### config.mk
export PLATFORM = asap7
export DESIGN_NAME = nes_cpu_bus_ctrl
export DESIGN_NICKNAME = d
export VERILOG_FILES = /design/src/rtl/nes_bus_pkg.sv /design/src/rtl/nes_oam_dma.sv /design/src/rtl/nes_cpu_bus_ctrl.sv
export SDC_FILE = /design/constraint.sdc
export NUM_CORES = 1
export LEC_CHECK = 0
export BUFFER_PORTS_ARGS = -buffer_cell BUFx2_ASAP7_75t_R
export CAP_MARGIN = 0
export CORE_MARGIN = 2.5
export CORE_UTILIZATION = 40
export CORNER = BC
export DETAILED_ROUTE_END_ITERATION = 12
export PLACE_DENSITY = 0.69
export SYNTH_ARGS = -nofsm -noshare
export SYNTH_HDL_FRONTEND = slang
export SYNTH_SLANG_ARGS = --single-unit
### constraint.sdc
# times in ps, capacitances in fF
create_clock -name CPU_CLK -period 280 [get_ports CPU_CLK]
set_input_delay 56 -clock CPU_CLK [delete_from_list [all_inputs] [get_ports CPU_CLK]]
set_output_delay 56 -clock CPU_CLK [all_outputs]
set_load 1 [all_outputs]
### src/rtl/nes_bus_pkg.sv
// Shared types and address map for the NES CPU-side bus controller.
// The region decoder lives here so the DMA engine and the top agree on one map.
package nes_bus_pkg;

   typedef enum logic [2:0] {IDLE, HALT, ALIGN, RD, WR} dma_state_e;

   typedef enum logic [2:0] {
      REG_RAM, REG_PPU, REG_APU, REG_DMA, REG_OPEN, REG_CART
   } bus_region_e;

   localparam logic [15:0] PPU_BASE  = 16'h2000;
   localparam logic [15:0] APU_BASE  = 16'h4000;
   localparam logic [15:0] APU_LAST  = 16'h4017;
   localparam logic [15:0] DMA_ADDR  = 16'h4014;
   localparam logic [15:0] CART_BASE = 16'h4020;

   function automatic bus_region_e decode_region(input logic [15:0] addr);
      bus_region_e r;
      if (addr < PPU_BASE) begin
         r = REG_RAM;
      end else if (addr < APU_BASE) begin
         r = REG_PPU;
      end else if (addr == DMA_ADDR) begin
         r = REG_DMA;
      end else if (addr <= APU_LAST) begin
         r = REG_APU;
      end else if (addr < CART_BASE) begin
         r = REG_OPEN;
      end else begin
         r = REG_CART;
      end
      return r;
   endfunction

endpackage

### src/rtl/nes_oam_dma.sv
// $4014 OAM DMA engine: halts the CPU, optionally aligns to the bus parity, then
// alternates a source read and a write to the PPU OAM data register per byte.
module nes_oam_dma
   import nes_bus_pkg::*;
#(
   parameter int unsigned DMA_LEN = 256,
   parameter int unsigned OAM_REG = 4
) (
   input  logic        clk,
   input  logic        rst,
   input  logic        start,
   input  logic [7:0]  start_page,
   input  logic [7:0]  rd_data,
   output logic        active,
   output logic        rdy,
   output logic        bus_en,
   output logic [15:0] addr,
   output logic        rw_n,
   output logic [7:0]  wdata
);

   localparam logic [8:0]  LAST_IDX = 9'(DMA_LEN - 1);
   localparam logic [15:0] OAM_ADDR = PPU_BASE + 16'(OAM_REG);

   dma_state_e state;
   logic [7:0] page;
   logic [8:0] idx;
   logic [7:0] dma_buf;
   logic       parity;

   always_ff @(posedge clk) begin
      if (rst) begin
         state   <= IDLE;
         page    <= 8'h00;
         idx     <= 9'd0;
         dma_buf <= 8'h00;
         parity  <= 1'b0;
         rdy     <= 1'b1;
         active  <= 1'b0;
      end else begin
         parity <= ~parity;
         case (state)
            IDLE: begin
               if (start) begin
                  state  <= HALT;
                  page   <= start_page;
                  idx    <= 9'd0;
                  rdy    <= 1'b0;
                  active <= 1'b1;
               end
            end
            // An odd halt cycle costs one extra idle cycle before the first read.
            HALT:  state <= parity ? ALIGN : RD;
            ALIGN: state <= RD;
            RD: begin
               dma_buf <= rd_data;
               state   <= WR;
            end
            WR: begin
               idx <= idx + 9'd1;
               if (idx == LAST_IDX) begin
                  state  <= IDLE;
                  rdy    <= 1'b1;
                  active <= 1'b0;
               end else begin
                  state <= RD;
               end
            end
            default: state <= IDLE;
         endcase
      end
   end

   always_comb begin
      bus_en = (state == RD) || (state == WR);
      rw_n   = (state != WR);
      addr   = (state == WR) ? OAM_ADDR : {page, idx[7:0]};
      wdata  = dma_buf;
   end

endmodule

### src/rtl/nes_cpu_bus_ctrl.sv
// CPU-side NES bus controller: master mux between CPU and OAM DMA, address decode
// with RAM/PPU mirroring, read-data mux and the open-bus latch.
module nes_cpu_bus_ctrl
   import nes_bus_pkg::*;
#(
   parameter int unsigned RAM_AW     = 11,
   parameter int unsigned PPU_REG_AW = 3,
   parameter int unsigned DMA_LEN    = 256,
   parameter int unsigned OAM_REG    = 4
) (
   input  logic                  CPU_CLK,
   input  logic                  CPU_RESET,
   input  logic [15:0]           CPU_ADDR,
   input  logic [7:0]            CPU_DATA_OUT,
   input  logic                  CPU_RW_n,
   output logic [7:0]            CPU_DATA_IN,
   output logic                  CPU_RDY,
   output logic                  DMA_ACTIVE,
   output logic [RAM_AW-1:0]     SYSRAM_ADDR,
   output logic [7:0]            SYSRAM_WDATA,
   output logic                  SYSRAM_WREN,
   input  logic [7:0]            SYSRAM_RDATA,
   output logic                  PPU_CS,
   output logic [PPU_REG_AW-1:0] PPU_REG,
   output logic                  PPU_RW_n,
   output logic [7:0]            PPU_WDATA,
   input  logic [7:0]            PPU_RDATA,
   output logic                  APU_CS,
   output logic [4:0]            APU_ADDR,
   input  logic [7:0]            APU_RDATA,
   output logic                  CART_CS,
   output logic [15:0]           CART_ADDR,
   output logic                  CART_RW_n,
   output logic [7:0]            CART_WDATA,
   input  logic [7:0]            CART_RDATA
);

   logic [15:0] dma_addr;
   logic        dma_rw_n;
   logic [7:0]  dma_wdata;
   logic        dma_bus_en;
   logic        dma_start;

   logic [15:0] m_addr;
   logic        m_rw_n;
   logic [7:0]  m_wdata;
   logic        m_en;
   bus_region_e region;
   logic [7:0]  rd_data;
   logic [7:0]  open_bus;

   // Bus master: the DMA engine owns the bus whenever it is not idle.
   always_comb begin
      if (DMA_ACTIVE) begin
         m_addr  = dma_addr;
         m_rw_n  = dma_rw_n;
         m_wdata = dma_wdata;
         m_en    = dma_bus_en;
      end else begin
         m_addr  = CPU_ADDR;
         m_rw_n  = CPU_RW_n;
         m_wdata = CPU_DATA_OUT;
         m_en    = 1'b1;
      end
      if (CPU_RESET) begin
         m_en = 1'b0;
      end
   end

   assign region = decode_region(m_addr);

   always_comb begin
      case (region)
         REG_RAM:  rd_data = SYSRAM_RDATA;
         REG_PPU:  rd_data = PPU_RDATA;
         REG_APU:  rd_data = APU_RDATA;
         REG_CART: rd_data = CART_RDATA;
         default:  rd_data = open_bus;
      endcase
   end

   assign CPU_DATA_IN  = rd_data;

   assign SYSRAM_ADDR  = m_addr[RAM_AW-1:0];
   assign SYSRAM_WDATA = m_wdata;
   assign SYSRAM_WREN  = m_en && (region == REG_RAM) && !m_rw_n;

   assign PPU_CS       = m_en && (region == REG_PPU);
   assign PPU_REG      = m_addr[PPU_REG_AW-1:0];
   assign PPU_RW_n     = PPU_CS ? m_rw_n : 1'b1;
   assign PPU_WDATA    = m_wdata;

   assign APU_CS       = m_en && (region == REG_APU);
   assign APU_ADDR     = m_addr[4:0];

   assign CART_CS      = m_en && (region == REG_CART);
   assign CART_ADDR    = m_addr;
   assign CART_RW_n    = CART_CS ? m_rw_n : 1'b1;
   assign CART_WDATA   = m_wdata;

   assign dma_start    = !DMA_ACTIVE && !CPU_RESET && (region == REG_DMA) && !CPU_RW_n;

   // Whatever was last driven on the data bus lingers for unmapped reads.
   always_ff @(posedge CPU_CLK) begin
      if (CPU_RESET) begin
         open_bus <= 8'h00;
      end else if (m_en) begin
         open_bus <= m_rw_n ? rd_data : m_wdata;
      end
   end

   nes_oam_dma #(
      .DMA_LEN (DMA_LEN),
      .OAM_REG (OAM_REG)
   ) u_oam_dma (
      .clk        (CPU_CLK),
      .rst        (CPU_RESET),
      .start      (dma_start),
      .start_page (CPU_DATA_OUT),
      .rd_data    (rd_data),
      .active     (DMA_ACTIVE),
      .rdy        (CPU_RDY),
      .bus_en     (dma_bus_en),
      .addr       (dma_addr),
      .rw_n       (dma_rw_n),
      .wdata      (dma_wdata)
   );

   // The CPU is halted during DMA, so a $4014 write can only come from a broken master.
   dma_write_while_active: assert property (@(posedge CPU_CLK) disable iff (CPU_RESET)
      !(DMA_ACTIVE && (CPU_ADDR == DMA_ADDR) && !CPU_RW_n));

endmodule

==> results of run 1 <==
## cell usage after synthesis (all sizes together)
cell type / n
AO22: 9
AO32: 2
OA22: 10
AOI22: 2
NOR2: 30
NAND3: 3
AOI21: 20
OA211: 15
OA21: 31
INV: 43
OAI22: 2
AO221: 1
AND3: 10
AND4: 6
NAND2: 18
AO21: 33
OR3: 17
OR4: 5
AOI211: 3
BUF: 67
AO211: 1
OR5: 3
OA33: 6
AND5: 2
OAI21: 23
DFFHQN: 39
AND2: 9
OR2: 13
OA222: 1
## per-stage QoR
stage	power, mW	hold WS [ps]	std cells	util (%)	setup slack [ps]
finish	0.542	30.2	652	55.2	-53.6
global route	0.556	29.6	652	55.2	-61.1
CTS	0.545	29.2	650	55.0	-51.5
detailed placement	0.369	39.4	634	53.2	-17.7
global placement	0.368	39.3	634	53.2	-15.1
floorplan	0.313	37.5	424	-	-17.0
## kinds of logic (layout without fill, tap and decap cells)
logic type	count (synthesis)	after routing
AOI/OAI and AO/OA	159	160
and+or+nand+nor	116	116
buffers and inverters	110	259
DFF	39	39
## power by group through the flow
stage	combinational, mW	sequential, mW	clock [mW]
2_1_floorplan	0.0900	0.223	0
3_3_place_gp	0.146	0.223	0
3_5_place_dp	0.146	0.223	0
4_1_cts	0.148	0.215	0.182
5_1_grt	0.154	0.215	0.187
6_report	0.147	0.215	0.180
## registers in the layout, indices dropped and copies added (netlist names)
name              flops
u_oam_dma.parity      1
u_oam_dma.idx         9
u_oam_dma.rdy         1
open_bus              8
u_oam_dma.state       3
u_oam_dma.active      1
u_oam_dma.wdata       8
u_oam_dma.page        8
## cell usage in the layout, fill, tap and decap left out, types with 13 or more instances in the layout
cell type / n
BUFx2: 131
BUFx3: 67
DFFHQNx1: 38
INVx1: 35
AO21x1: 32
OA21x2: 31
NOR2x1: 29
OAI21x1: 23
AOI21x1: 20
NAND2x1: 17
OR3x1: 17
OA211x2: 16
OR2x2: 13
## repair_timing
action	CTS	global route
setup buffers	7	1
pin swaps	9	2
gates resized for setup	7	2
cloned	1	1
setup endpoints to repair	14	14
## worst max-delay path by stage
stage	endpoint	slack [ps]	cells past startpoint
final	CPU_DATA_IN[7]	-54	11
after global routing	CPU_DATA_IN[7]	-61	11
after CTS	CPU_DATA_IN[2]	-52	11
after detailed placement	CPU_DATA_IN[0]	-18	10
after global placement	CPU_DATA_IN[0]	-15	10
after floorplan	CPU_DATA_IN[2]	-17	12
## routing by layer
metal,track usage [%],up-vias
M2,14.3,2298
M5,2.96,0
M3,12.5,308
M7,0,-
M4,3.20,69
M1,-,1756
M6,0,0
## area by class of cell
cell class / instances / area (sq um)
clock buffers: 7 / 1.06
flip-flops and latches: 39 / 11.4
inverters: 43 / 2.04
well taps: 78 / 2.27
fillers: 655 / 51.4
clock inverters: 1 / 0.102
multi-input cells: 276 / 29.7
repair buffers: 208 / 16.8
## critical path, delay by kind of cell, from the launching register on
kind                   cells  cell delay, ps
AOI/OAI and AO/OA          4              54
buffers and inverters      5              75
DFF                        1              43
and+or+nand+nor            2              57
==> qor.yml, run 1 <==
status: "finished with violations"
violations: "setup timing"
r2r_setup_slack_ps: 18
synth_comb_area_leader: "compound AO/OA/AOI/OAI gates"
setup_viol: 14
synth_xor_xnor_area_share_pct: 0
critPathRequiredTime_ps: 224
drtPass1Iterations: 4
drcViolationCount: 0
drt-m2-wl_um: 546
cp_slowest_cell: "DFFHQNx1"
power_switching_mw: 0.147
grt_pass1_vias: 4101
topRoutingLayerUsed: "M5"
max_freq_mhz: 3000
cts.sinks: 39
gr-total-overflow: 0
drive_above_1_share_pct: 55.7
cp_cell_sequence: "BUFx6f, BUFx4f, OAI21x1, OA21x2, AND4x2, AND4x1, AOI21x1, BUFx3, OA21x2, INVx2, BUFx2"
rows: 39
cap_violations: 0
synthTopCellsByArea: "DFFHQNx1 (24%), BUFx2 (8.6%), OA21x2 (6.6%)"
areaGrowthSynthToFinish_pct: 31.6
via_per_inst: 6.80
via_count: 4431
skew_ps: 3.12
placedInstanceArea_sq_um: 61.1
r2r_start: "u_oam_dma.active$_SDFFE_PP0P_"
grt_pass1_wl_mm: 2.25
setup.worst_path.start_class: "register"
cp.arrival_ps: 278
tritoncts: "built"
place_congestion: 0.568
synth_top_cell_by_area: "DFFHQNx1"
min_path_type: "in -> reg"
crit_path_end_kind: "output port"
cpPeakStageDelay_ps: 43
period_needed_ps: 334
synth_area_per_cell_sq_um: 0.114
drtAntennaViolNets: 0
power_frac_clock_pct: 33.2
r2r_cells: 11
slew_headroom_pct: 72.1
synth_compound_area_share_pct: 37.8
p_leak_nw: 43.0
hpwl_mm: 1.24
timing.rr.end: "u_oam_dma.page[5]$_SDFFE_PP0P_"
synth-seq-area-share_pct: 23.6
swShare_pct: 27.2
start_util_pct: 42.0
ys_types: 41
min_path_cells: 2
grt_usage_pct: 6.73
wl_m3_um: 659
syn_inst: 424
diodes: 0
synthAdderAreaFrac_pct: 0
worstHoldStart: "CPU_RESET"
wl_m4_um: 186
final_area_sq_um: 63.4
crit_fanout: 14
fin_ws_ps: -53.6
netlist_area_sq_um: 48.2
yosysTopAreaCellShare_pct: 23.6
crit_start: "u_oam_dma.active$_SDFFE_PP0P_"
internal_power_mw: 0.395
hold_path_end: "u_oam_dma.active$_SDFFE_PP0P_"
fin_nets: 632
htree_levels: 2
postCtsHoldBufs: 0
worstMarginPinSlew_ps: 89.2
grt_max_degree: 23
clk_pin_slew_ps: 19
wl_per_cell_um: 2.28
min_period_over_period_pct: 119
portBuffers: 133
rsz0062_at_grt: "true"
p_per_area_nw_per_um2: 8540
crit_top_cell: "OA21x2"
max-vdd-ir-drop_mv: 3.45
die_h_um: 16.0
pwr-share-seq_pct: 39.7
dieArea_sq_um: 255
setup_tns_ps: -535
critical_path_class: "reg -> out"
combPwrFrac_pct: 27.1
synthSimpleGateAreaFrac_pct: 23.3
synth_nets: 483
root_buffer: "BUFx4"
drtIter0Drc: 121
insertion_delay_ps: 43
core-area_sq_um: 115
slew_viol_final: 0
cts_made_buffers: 5
finalHoldViolations: 0
io_pins: 134
clk_path_buf_depth: 2
die_x_um: 16.0
synth_seq_cells: 39
yosysWarnings: 1
totalWireLength_mm: 1.48
No activity file was read; power rests on OpenSTA's default activity.
==> inputs of run 2 (changes only) <==
--- a/config.mk
+++ b/config.mk
@@ -10,8 +10,10 @@
 export CORE_MARGIN = 2.5
 export CORE_UTILIZATION = 40
 export CORNER = BC
+export CTS_BUF_LIST = BUFx4_ASAP7_75t_R BUFx8_ASAP7_75t_R
 export DETAILED_ROUTE_END_ITERATION = 12
 export PLACE_DENSITY = 0.69
+export REMOVE_ABC_BUFFERS = 1
 export SYNTH_ARGS = -nofsm -noshare
 export SYNTH_HDL_FRONTEND = slang
 export SYNTH_SLANG_ARGS = --single-unit
==> qor.yml, run 2 (synthesis results as in run 1) <==
crit_path_end_kind: "output port"
htree_levels: 2
multiInputGateArea_sq_um: 30.1
postCtsHoldBufs: 0
cp.arrival_ps: 282
largest_reg_flops: 9
grt_pass1_wl_mm: 2.25
grt_usage_pct: 6.73
clk_path_buf_depth: 2
die_h_um: 16.0
drcViolationCount: 0
skew_ps: 3.38
setup.worst_path.start_class: "register"
place_congestion: 0.567
hpwl_mm: 1.20
start_util_pct: 42.0
core-area_sq_um: 115
slew_headroom_pct: 71.9
gr-total-overflow: 0
period_needed_ps: 338
r2r_setup_slack_ps: 14
nFillCells: 620
cap_violations: 0
p_per_area_nw_per_um2: 7660
dieArea_sq_um: 255
final_common_cell: "BUFx2"
min_path_type: "in -> reg"
via_count: 4631
finalHoldViolations: 0
tritoncts: "built"
placedInstanceArea_sq_um: 60.9
drtIter0Drc: 112
status: "finished with violations"
root_buffer: "BUFx4"
clk_pin_slew_ps: 18
drive_above_1_share_pct: 57.5
io_pins: 134
slew_viol_final: 0
worstMarginPinSlew_ps: 89.8
max-vdd-ir-drop_mv: 3.27
holdWs_ps: 31.9
via_per_inst: 6.93
drtPass1Iterations: 3
wl_per_cell_um: 2.29
critPathRequiredTime_ps: 224
final_core_util_pct: 56.7
fin_ws_ps: -57.5
diodes: 0
grt_pass1_vias: 4224
setup_tns_ps: -608
p_leak_nw: 45.5
violations: "setup timing"
min_period_over_period_pct: 121
regMostFlops: "u_oam_dma.idx"
max_freq_mhz: 2960
setup_viol: 14
totalWireLength_mm: 1.53
insertion_delay_ps: 43
die_x_um: 16.0
crit_fanout: 5
layout_common_cells: "BUFx2 (121), BUFx3 (88), DFFHQNx1 (39)"
cts_made_buffers: 5
total_power_mw: 0.499
final_area_sq_um: 65.1
cts.sinks: 39
drtAntennaViolNets: 0
fin_nets: 648
regArea_sq_um: 11.4
rows: 39
areaGrowthSynthToFinish_pct: 35.1
portBuffers: 133
critical_path_class: "reg -> out"
rsz0062_at_grt: "true"
grt_max_degree: 30
## run 2: through the flow
step           setup WS (ps)  instances
3_3_place_gp           -18.2        634
3_5_place_dp           -21.5        634
5_1_grt                -65.1        668
6_report               -57.5        668
4_1_cts                -57.6        660
2_1_floorplan           -197        357
## run 2: worst max-delay path: stages, from the launching register on
cell      delay [ps]
DFFHQNx1          50
BUFx3             22
BUFx3             14
AO21x1            11
OA21x2            15
AND4x2            30
AND4x1            28
AOI21x1           12
BUFx3             19
OA21x2            20
INVx2              5
BUFx3             11
## run 2: worst paths after layout
| path | end | cells after the start | startpoint |
|---|---|---|---|
| max reg2reg | open_bus[3]$_SDFFE_PP0P_ | 12 | u_oam_dma.active$_SDFFE_PP0P_ |
| min reg2reg | u_oam_dma.idx[5]$_SDFFE_PP0P_ | 1 | u_oam_dma.idx[5]$_SDFFE_PP0P_ |
| min | u_oam_dma.active$_SDFFE_PP0P_ | 2 | CPU_RESET |
| max | CPU_DATA_IN[5] | 11 | u_oam_dma.active$_SDFFE_PP0P_ |
## run 2: layer usage
metal	part of all wire, %	track usage [%]	wire (um)	up-vias
M7	0	0	0	-
M6	0	0	0	0
M5	5.7	2.72	88	0
M4	14	3.77	219	70
M3	44	12.4	676	351
M2	36	14.1	547	2421
M1	-	-	-	1789
## run 2: timing repair
action / in CTS / in global routing
gates cloned: 3 / 2
setup buffers: 15 / 6
pin swaps: 13 / 11
gates resized for setup: 19 / 20
setup endpoints to repair: 14 / 17
## run 2: layout make-up
type	count	area share, %
Multi-Input combinational cell	277	46.2
Timing Repair Buffer	223	28.6
Sequential cell	39	17.5
Tap cell	78	3.49
Inverter	43	3.11
Clock buffer	6	0.940
Clock inverter	2	0.224
## run 2: power by group
group | switching [mW] | internal, mW | leakage, nW
Clock | 0.0749 | 0.0547 | 0.554
Combinational | 0.0690 | 0.0852 | 38.6
Sequential | 0.00210 | 0.213 | 6.35
==> inputs of run 3 (changes only) <==
--- a/config.mk
+++ b/config.mk
@@ -5,6 +5,7 @@
 export SDC_FILE = /design/constraint.sdc
 export NUM_CORES = 1
 export LEC_CHECK = 0
+export ABC_AREA = 1
 export BUFFER_PORTS_ARGS = -buffer_cell BUFx2_ASAP7_75t_R
 export CAP_MARGIN = 0
 export CORE_MARGIN = 2.5
@@ -12,7 +13,7 @@
 export CORNER = BC
 export CTS_BUF_LIST = BUFx4_ASAP7_75t_R BUFx8_ASAP7_75t_R
 export DETAILED_ROUTE_END_ITERATION = 12
-export PLACE_DENSITY = 0.69
+export PLACE_DENSITY = 0.7
 export REMOVE_ABC_BUFFERS = 1
 export SYNTH_ARGS = -nofsm -noshare
 export SYNTH_HDL_FRONTEND = slang
==> qor.yml, run 3 <==
combPwrFrac_pct: 31.8
synth_top_cell_by_area: "DFFHQNx1"
diodes: 0
rows: 39
synthArstFlopShare_pct: 0
clk_pin_slew_ps: 19
drcViolationCount: 0
max-vdd-ir-drop_mv: 3.47
grt_max_degree: 21
place_congestion: 0.538
synthTopCellsByCount: "NAND2x1 (53), NOR2x1 (51), BUFx2 (46)"
yosysWarnings: 1
r2r_start: "u_oam_dma.active$_SDFFE_PP0P_"
worstMarginPinSlew_ps: 75.1
setup.worst_path.start_class: "register"
via_per_inst: 5.95
slew_viol_final: 0
ys.flop_type: "DFFHQNx1"
setup_viol: 21
synth_area_per_cell_sq_um: 0.112
max_freq_mhz: 2830
dp_cells: 641
grt_usage_pct: 6.44
io_pins: 134
holdWs_ps: 28.5
crit_top_cell: "BUFx6f"
portBuffers: 133
violations: "setup timing"
cp_slowest_cell: "DFFHQNx1"
grt_pass1_wl_mm: 2.06
synth_seq_cells: 39
multiInputGateArea_sq_um: 30.6
tritoncts: "built"
cap_violations: 0
crit_start: "u_oam_dma.active$_SDFFE_PP0P_"
totalWireLength_mm: 1.36
period_needed_ps: 353
slew_headroom_pct: 76.5
yosys.cell_count.top_type: "NAND2x1"
skew_ps: 2.81
cp.arrival_ps: 297
internal_power_mw: 0.337
final_core_util_pct: 57.1
finalHoldViolations: 0
drtAntennaViolNets: 0
critical_path_class: "reg -> out"
fin_nets: 647
hpwl_mm: 1.15
power_frac_clock_pct: 24.8
worstHoldStart: "CPU_DATA_OUT[5]"
crit_path_end_kind: "output port"
swShare_pct: 31.7
post-place-ws_ps: -25.8
start_util_pct: 41.4
cts.sinks: 39
pwr-share-seq_pct: 43.4
dieArea_sq_um: 251
power_switching_mw: 0.156
ys_types: 27
status: "finished with violations"
yosysTopAreaCellShare_pct: 24.1
min_period_over_period_pct: 126
final_common_cell: "BUFx2"
p_leak_nw: 45.0
gr-total-overflow: 0
die_h_um: 15.9
cts_made_buffers: 5
core-area_sq_um: 114
placedInstanceArea_sq_um: 60.9
synth-seq-area-share_pct: 24.1
layout.cells.non_filler: 666
drtIter0Drc: 40
p_per_area_nw_per_um2: 7600
min_path_type: "in -> reg"
die_x_um: 15.9
largest_reg_flops: 9
critPathRequiredTime_ps: 224
fin_ws_ps: -73.0
root_buffer: "BUFx4"
synthTopCellsByArea: "DFFHQNx1 (24%), AOI21x1 (9.9%), NAND2x1 (9.8%)"
final_area_sq_um: 64.9
via_count: 3966
clk_path_buf_depth: 2
drive_above_1_share_pct: 50.5
cp_cell_sequence: "BUFx6f, INVx8, OAI21x1, BUFx6f, OAI21x1, NOR2x1, NAND2x2, NOR2x1, AOI21x1, BUFx6f, NAND3x1, NAND3x1, BUFx3"
insertion_delay_ps: 43
regMostFlops: "u_oam_dma.idx"
cpPeakStageDelay_ps: 42
nFillCells: 607
wl_per_cell_um: 2.04
crit_fanout: 7
grt_pass1_vias: 3873
netlist_area_sq_um: 47.1
drtPass1Iterations: 2
areaGrowthSynthToFinish_pct: 37.7
htree_levels: 2
rsz0062_at_grt: "true"
regArea_sq_um: 11.4
syn_inst: 421
layout_common_cells: "BUFx2 (119), BUFx3 (73), NAND2x1 (52)"
-- run 3: worst max-delay path, delay by kind of cell (launching register included) --
family                 cells  cell delay, ps
AND/OR/NAND/NOR            5              70
flip-flops                 1              42
AO/OA/AOI/OAI              3              49
buffers and inverters      5              84
-- run 3: cells by family (layout without fill, tap and decap cells) --
group	count (synthesis)	after routing	synth area share [%]
flops	39	39	24.1
xor+xnor	1	1	0.340
compound gates	116	116	27.3
buf+inv	97	263	13.0
simple gates	168	169	35.2
-- run 3: worst paths after layout --
path / to / cells after the start / slack, ps
min: u_oam_dma.page[5]$_SDFFE_PP0P_ / 3 / 28
min reg2reg: u_oam_dma.parity$_SDFF_PP0_ / 1 / 39
max reg2reg: open_bus[7]$_SDFFE_PP0P_ / 17 / -22
max: CPU_DATA_IN[1] / 13 / -73
-- run 3: through the flow --
step | total power [mW] | TNS (ps)
5_1_grt | 0.509 | -1171
3_5_place_dp | 0.369 | -195
6_report | 0.493 | -919
4_1_cts | 0.496 | -834
2_1_floorplan | 0.290 | -4899
3_3_place_gp | 0.368 | -159
-- run 3: final cells by class --
type | instances | share of cell area [%]
Clock inverter | 2 | 0.247
Sequential cell | 39 | 17.5
Timing Repair Buffer | 211 | 27.4
Tap cell | 78 | 3.50
Inverter | 45 | 3.30
Multi-Input combinational cell | 286 | 47.2
Clock buffer | 5 | 0.786
-- run 3: timing repair --
| action | 4_1_cts | 5_1_grt |
|---|---|---|
| pin swaps | 25 | 27 |
| hold buffers | 0 | 0 |
| setup buffers | 10 | 10 |
| endpoints found under the setup margin | 14 | 46 |
| cloned | 2 | 1 |
| resized for setup | 33 | 11 |
-- run 3: metal layers --
layer / track usage (%) / wire, um / part of all wire (%)
M7: 0 / 0 / 0
M6: 0 / 0 / 0
M5: 2.27 / 74 / 5.5
M4: 5.62 / 246 / 18
M3: 11.5 / 572 / 42
M2: 12.5 / 464 / 34
-- run 3: power by group through the flow --
stage                     Combinational [mW]  Sequential [mW]  Clock [mW]
after floorplan                       0.0683            0.222           0
after CTS                              0.158            0.214       0.124
after detailed placement               0.147            0.222           0
final                                  0.157            0.214       0.122
after global routing                   0.165            0.214       0.129
after global placement                 0.146            0.222           0
